File: config.mk
export PLATFORM = asap7
export DESIGN_NAME = mem_arbiter
export DESIGN_NICKNAME = d
export VERILOG_FILES = /design/src/rtl/mem_arbiter.sv
export SDC_FILE = /design/constraint.sdc
export NUM_CORES = 1
export LEC_CHECK = 0
export BUFFER_PORTS_ARGS = -buffer_cell BUFx4_ASAP7_75t_R
export CORE_AREA = 1 1 10.5 10.7
export CORNER = WC
export CTS_CLUSTER_SIZE = 12
export DETAILED_ROUTE_END_ITERATION = 10
export DIE_AREA = 0 0 11.5 11.7
export PLACE_DENSITY = 0.58
export SLEW_MARGIN = 10
export SYNTH_ARGS = -nofsm -noshare
export SYNTH_HDL_FRONTEND = slang
export SYNTH_SLANG_ARGS = --single-unit
File: constraint.sdc
# times in ps, capacitances in fF
create_clock -name clk -period 455 [get_ports clk]
set_clock_uncertainty 10 [all_clocks]
set_input_delay 91 -clock clk [delete_from_list [all_inputs] [get_ports clk]]
set_output_delay 91 -clock clk [all_outputs]
set_load 3 [all_outputs]
File: src/rtl/mem_arbiter.sv
// Three-port arbiter for a single-port synchronous memory (fetch, load/store, debug).
// Optional per-port grant counters are enabled by defining MEM_ARB_STATS_EN.
module mem_arbiter #(
    parameter int ADDR_W       = 8,
    parameter int DATA_W       = 8,
    parameter int STARVE_LIMIT = 4
) (
    input  logic                clk,
    input  logic                reset,
    input  logic [2:0]          req,
    input  logic [2:0]          we,
    input  logic [3*ADDR_W-1:0] addr,
    input  logic [3*DATA_W-1:0] wdata,
    output logic [2:0]          gnt,
    output logic [2:0]          rvalid,
    output logic [DATA_W-1:0]   rdata,
    output logic                mem_en,
    output logic                mem_we,
    output logic [ADDR_W-1:0]   mem_addr,
    output logic [DATA_W-1:0]   mem_wdata,
`ifdef MEM_ARB_STATS_EN
    output logic [3*16-1:0]     stat_cnt,
`endif
    input  logic [DATA_W-1:0]   mem_rdata
);

    typedef enum logic [1:0] {
        S_IDLE,
        S_ISSUE,
        S_RESP
    } state_t;

    state_t              state_q;
    logic [1:0]          winner_q;
    logic                we_q;
    logic [3:0]          starve_q;
    logic [2:0]          gnt_q;
    logic [2:0]          rvalid_q;
    logic [DATA_W-1:0]   rdata_q;
    logic                mem_en_q;
    logic                mem_we_q;
    logic [ADDR_W-1:0]   mem_addr_q;
    logic [DATA_W-1:0]   mem_wdata_q;

    logic [1:0]          winner_d;
    logic [3:0]          starve_d;
    logic                sel_we;
    logic [ADDR_W-1:0]   sel_addr;
    logic [DATA_W-1:0]   sel_wdata;

    // Arbitration: debug escape first, then port1 > port0 > port2.
    always_comb begin
        // NOTE: every combinational output gets a default first so no path infers a latch.
        winner_d  = winner_q;
        starve_d  = starve_q;
        sel_we    = we[0];
        sel_addr  = addr[0 +: ADDR_W];
        sel_wdata = wdata[0 +: DATA_W];

        if (req[2] && (starve_q >= 4'(STARVE_LIMIT))) winner_d = 2'd2;
        else if (req[1])                              winner_d = 2'd1;
        else if (req[0])                              winner_d = 2'd0;
        else if (req[2])                              winner_d = 2'd2;

        if (!req[2] || (winner_d == 2'd2)) starve_d = 4'd0;
        else if (starve_q != 4'hF)          starve_d = starve_q + 4'd1;

        case (winner_d)
            2'd1: begin
                sel_we    = we[1];
                sel_addr  = addr[ADDR_W +: ADDR_W];
                sel_wdata = wdata[DATA_W +: DATA_W];
            end
            2'd2: begin
                sel_we    = we[2];
                sel_addr  = addr[2*ADDR_W +: ADDR_W];
                sel_wdata = wdata[2*DATA_W +: DATA_W];
            end
            default: ;
        endcase
    end

    // NOTE: sequential state uses non-blocking assignments only, so every register samples pre-edge values.
    always_ff @(posedge clk or posedge reset) begin
        if (reset) begin
            state_q     <= S_IDLE;
            winner_q    <= 2'd0;
            we_q        <= 1'b0;
            starve_q    <= 4'd0;
            gnt_q       <= 3'b000;
            rvalid_q    <= 3'b000;
            rdata_q     <= '0;
            mem_en_q    <= 1'b0;
            mem_we_q    <= 1'b0;
            mem_addr_q  <= '0;
            mem_wdata_q <= '0;
        end else begin
            case (state_q)
                S_IDLE, S_RESP: begin
                    rvalid_q <= 3'b000;
                    if ((state_q == S_RESP) && !we_q) rdata_q <= mem_rdata;
                    starve_q <= starve_d;
                    if (|req) begin
                        state_q     <= S_ISSUE;
                        winner_q    <= winner_d;
                        we_q        <= sel_we;
                        gnt_q       <= 3'b001 << winner_d;
                        mem_en_q    <= 1'b1;
                        mem_we_q    <= sel_we;
                        mem_addr_q  <= sel_addr;
                        mem_wdata_q <= sel_wdata;
                    end else begin
                        state_q <= S_IDLE;
                    end
                end
                S_ISSUE: begin
                    state_q  <= S_RESP;
                    gnt_q    <= 3'b000;
                    mem_en_q <= 1'b0;
                    mem_we_q <= 1'b0;
                    rvalid_q <= 3'b001 << winner_q;
                end
                default: state_q <= S_IDLE;
            endcase
        end
    end

    assign gnt       = gnt_q;
    assign rvalid    = rvalid_q;
    assign mem_en    = mem_en_q;
    assign mem_we    = mem_we_q;
    assign mem_addr  = mem_addr_q;
    assign mem_wdata = mem_wdata_q;
    // The memory's registered output arrives in the RESP cycle itself, so it bypasses rdata_q.
    assign rdata     = ((state_q == S_RESP) && !we_q) ? mem_rdata : rdata_q;

`ifdef MEM_ARB_STATS_EN
    logic [2:0][15:0] stat_q;

    always_ff @(posedge clk or posedge reset) begin
        if (reset) begin
            stat_q <= '0;
        end else begin
            for (int n = 0; n < 3; n++) begin
                if (gnt_q[n] && (stat_q[n] != 16'hFFFF)) stat_q[n] <= stat_q[n] + 16'd1;
            end
        end
    end

    assign stat_cnt = stat_q;
`endif

endmodule

==> flow_summary.rst <==
.. list-table::
   :header-rows: 1

   * - Metric
     - Value
   * - Number of buffers on the longest clock path
     - 2
   * - Num rows
     - 35
   * - Most frequently used cell type in the post-synthesis netlist
     - DFFASRHQNx1
   * - Wire length the detailed router placed on M2
     - 261 um
   * - Largest area contributor in the synthesized netlist
     - DFFASRHQNx1
   * - Number of design-rule violations left by the first detailed-router iteration
     - 76
   * - Die Area
     - 135 sq um
   * - Number of ports placed on the die boundary
     - 96
   * - GR Overflow Total
     - 0
   * - Final cell utilization of the core
     - 52.3%
   * - Top post-synthesis cells by count
     - 40 x DFFASRHQNx1, 32 x INVx1, 25 x AO21x1
   * - Mapped cell area
     - 30.9 sq um
   * - Number of pins with negative max-slew slack in the final report
     - 0
   * - M4 routed wirelength
     - 102 um
   * - Final critical delay including setup and external delays
     - 478 ps
   * - Main flop type after synthesis
     - DFFASRHQNx1
   * - Arr. time, crit path
     - 377 ps
   * - Worst Tran Pin Value
     - 150 ps
   * - Placeable core area
     - 89.3 sq um
   * - Total wirelength of the detailed-routed design
     - 720 um
   * - Period utilisation layout
     - 105%
   * - Worst setup SP type
     - flop
   * - Net Sw Power
     - 0.129 mW
   * - Classification of the worst setup path
     - reg2out
   * - Avg Vias per Cell
     - 5.77
   * - Static Leakage
     - 492 nW
   * - Remaining routing DRC violations
     - 0
   * - M3 WL
     - 310 um
   * - First-pass GRT wire length
     - 1190 um
   * - Power density of the placed cells
     - 7870 nW/um^2
   * - Final hold slack
     - 33.9 ps
   * - Final design area excluding fillers
     - 46.7 sq um
   * - Synth async-reset ratio
     - 100%
   * - GP Congestion
     - 0.525
   * - Area after detailed placement
     - 44.1 sq um
   * - Fraction of post-synthesis cell area in the top cell type by area
     - 49.1%
   * - Count of mapped cells out of synthesis
     - 206
   * - Post-synthesis register bit count
     - 40
   * - Unrepaired setup endpoints after global routing
     - yes
   * - Maximum vdd drop
     - 0.00265 V
   * - Width of the chip
     - 11.5 um
   * - Final antenna-violating net count
     - 0
   * - Die span in y
     - 11.7 um
   * - Final setup violating endpoints
     - 8
   * - Place WS
     - 31.9 ps
   * - Vias in the first global route
     - 2576
   * - Routed vias
     - 2457
   * - Clock slew seen by the registers of the worst setup and hold paths
     - 58 ps
   * - Cell at the root of the clock tree
     - BUFx2
   * - Synthesis Warnings
     - 1
   * - Min setup slack post-route
     - -22.9 ps
   * - Violations in the final reports
     - setup timing
   * - Port Buffers
     - 95
   * - Result of the run
     - complete, but fails checks
   * - Share of layout cells above drive strength 1
     - 53.7%
   * - Hold crit path type
     - in2reg
   * - Max_cap viols
     - 0
   * - Flop pwr share
     - 34.7%
   * - Required time of the worst setup path
     - 354 ps
   * - Internal power component
     - 0.239 mW
   * - Starting density of the core
     - 34.5%
   * - CTS tree
     - done
   * - Top area cells in the synthesized netlist
     - DFFASRHQNx1 49%, OA22x2 8.0%, AO21x1 7.1%, AND2x2 5.1%, AO221x1 4.7%
   * - Switching share of total power
     - 35.0%
   * - HPWL reported at the end of detailed placement
     - 550 um
   * - Antenna diode count
     - 0
   * - Kind of end point of the critical path
     - primary output
   * - Clock share of power
     - 10.0%
   * - Nets
     - 420
   * - Number of cells in the design after placement
     - 405
   * - Proportion of synthesized chip area in sequential cells
     - 49.1%
   * - Largest fanout on the critical path
     - 6
   * - Share of power burned in combinational logic
     - 55.3%
   * - Global-route usage over all layers
     - 6.82%
   * - Finished Layout Cells
     - 426
   * - Clock network latency to the later pin of the worst-skew pair
     - 80 ps
   * - Hold buffer count at CTS
     - 0
   * - Setup total negative slack
     - -181 ps
   * - Headroom to the max-slew limit
     - 53.1%
   * - Final hold viol count
     - 0
   * - Achievable Freq
     - 2090 MHz
   * - Count of unique library cells instantiated by Yosys
     - 27
   * - Clock buffer count from CTS
     - 5
   * - H-tree levels
     - 2
   * - Post-layout power
     - 0.368 mW
   * - Largest net degree at the start of global routing
     - 25
   * - Total number of clock tree sinks
     - 40
   * - Area delta synth->final
     - 51.5%
   * - Drt wl/cell
     - 1.69 um
   * - First-pass detailed-route iteration total
     - 4
   * - Average instance area after synthesis
     - 0.150 sq um
path summary, 6_finish.rpt:
| check | depth (start not counted) | slack, ps | start | to |
|---|---|---|---|---|
| min in group asynchronous | 2 | 35 | reset | rdata_q[2] |
| worst min register to register | 1 | 72 | mem_en | mem_en |
| worst max-delay path | 6 | -23 | state_q[1] | rdata[1] |
| worst max register to register | 6 | 39 | winner_q[1] | mem_we |
| max in group asynchronous | 3 | 264 | reset | mem_wdata[6] |
| worst min-delay path | 2 | 34 | mem_rdata[2] | rdata_q[2] |
cell families after synthesis:
logic type | synth area share (%)
flops | 49.1
other cells | 0.142
compound gates | 29.7
buf+inv | 8.32
simple gates | 12.7
worst max-delay path, stage by stage (launching register included):
cell,delay (ps)
DFFASRHQNx1,109
INVx2,20
AND3x4,48
BUFx12f,33
NOR2x2,16
AO21x1,38
BUFx6f,29
cell usage in the layout, fill, tap and decap left out, drive strengths merged:
cell	netlist	final
AND2	19	19
AND3	4	4
AND4	1	1
AO21	25	25
AO22	1	1
AO221	17	17
AO32	1	1
AOI21	2	2
BUF	13	122
DFFASRHQN	40	40
INV	33	35
NAND2	2	2
NOR2	13	13
OA21	6	6
OA211	3	3
OA22	17	17
OAI21	4	4
OR2	2	2
OR3	2	2
TIEHI	1	40
power by group through the flow:
| stage | clock network [mW] | registers, mW | logic (mW) |
|---|---|---|---|
| 5_1_grt | 0.0399 | 0.129 | 0.214 |
| 3_5_place_dp | 0 | 0.127 | 0.179 |
| 3_3_place_gp | 0 | 0.127 | 0.178 |
| 6_report | 0.0368 | 0.128 | 0.203 |
| 2_1_floorplan | 0 | 0.126 | 0.117 |
| 4_1_cts | 0.0386 | 0.128 | 0.204 |
sequential cells by signal (all words and copies together), names as in the netlist:
| name | flops |
|---|---|
| rdata_q | 8 |
| gnt | 3 |
| rvalid | 3 |
| mem_wdata | 8 |
| winner_q | 2 |
| starve_q | 3 |
| mem_addr | 8 |
| mem_en | 1 |
| we_q | 1 |
| mem_we | 1 |
| state_q | 2 |
cell type report:
class                           count  area, sq um
Inverter                           33         1.49
Clock buffer                        5        0.365
Clock inverter                      2        0.146
Tap cell                           70         2.04
Fill cell                         493         42.6
Multi-Input combinational cell    119         13.7
Tie cell                           40         1.75
Timing Repair Buffer              117         12.1
Sequential cell                    40         15.2
repair_timing:
item | 4_1_cts | 5_1_grt
setup buffers | 10 | 2
gates cloned | 2 | 0
setup endpoints to repair | 8 | 8
gates resized for setup | 32 | 0
per-layer routing:
layer / track usage (%) / share of wire (%)
M5: 2.54 / 6.3
M4: 5.11 / 14
M7: 0 / 0
M2: 13.2 / 36
M6: 0 / 0
M3: 12.9 / 43
(Power assumes the default switching activity.)
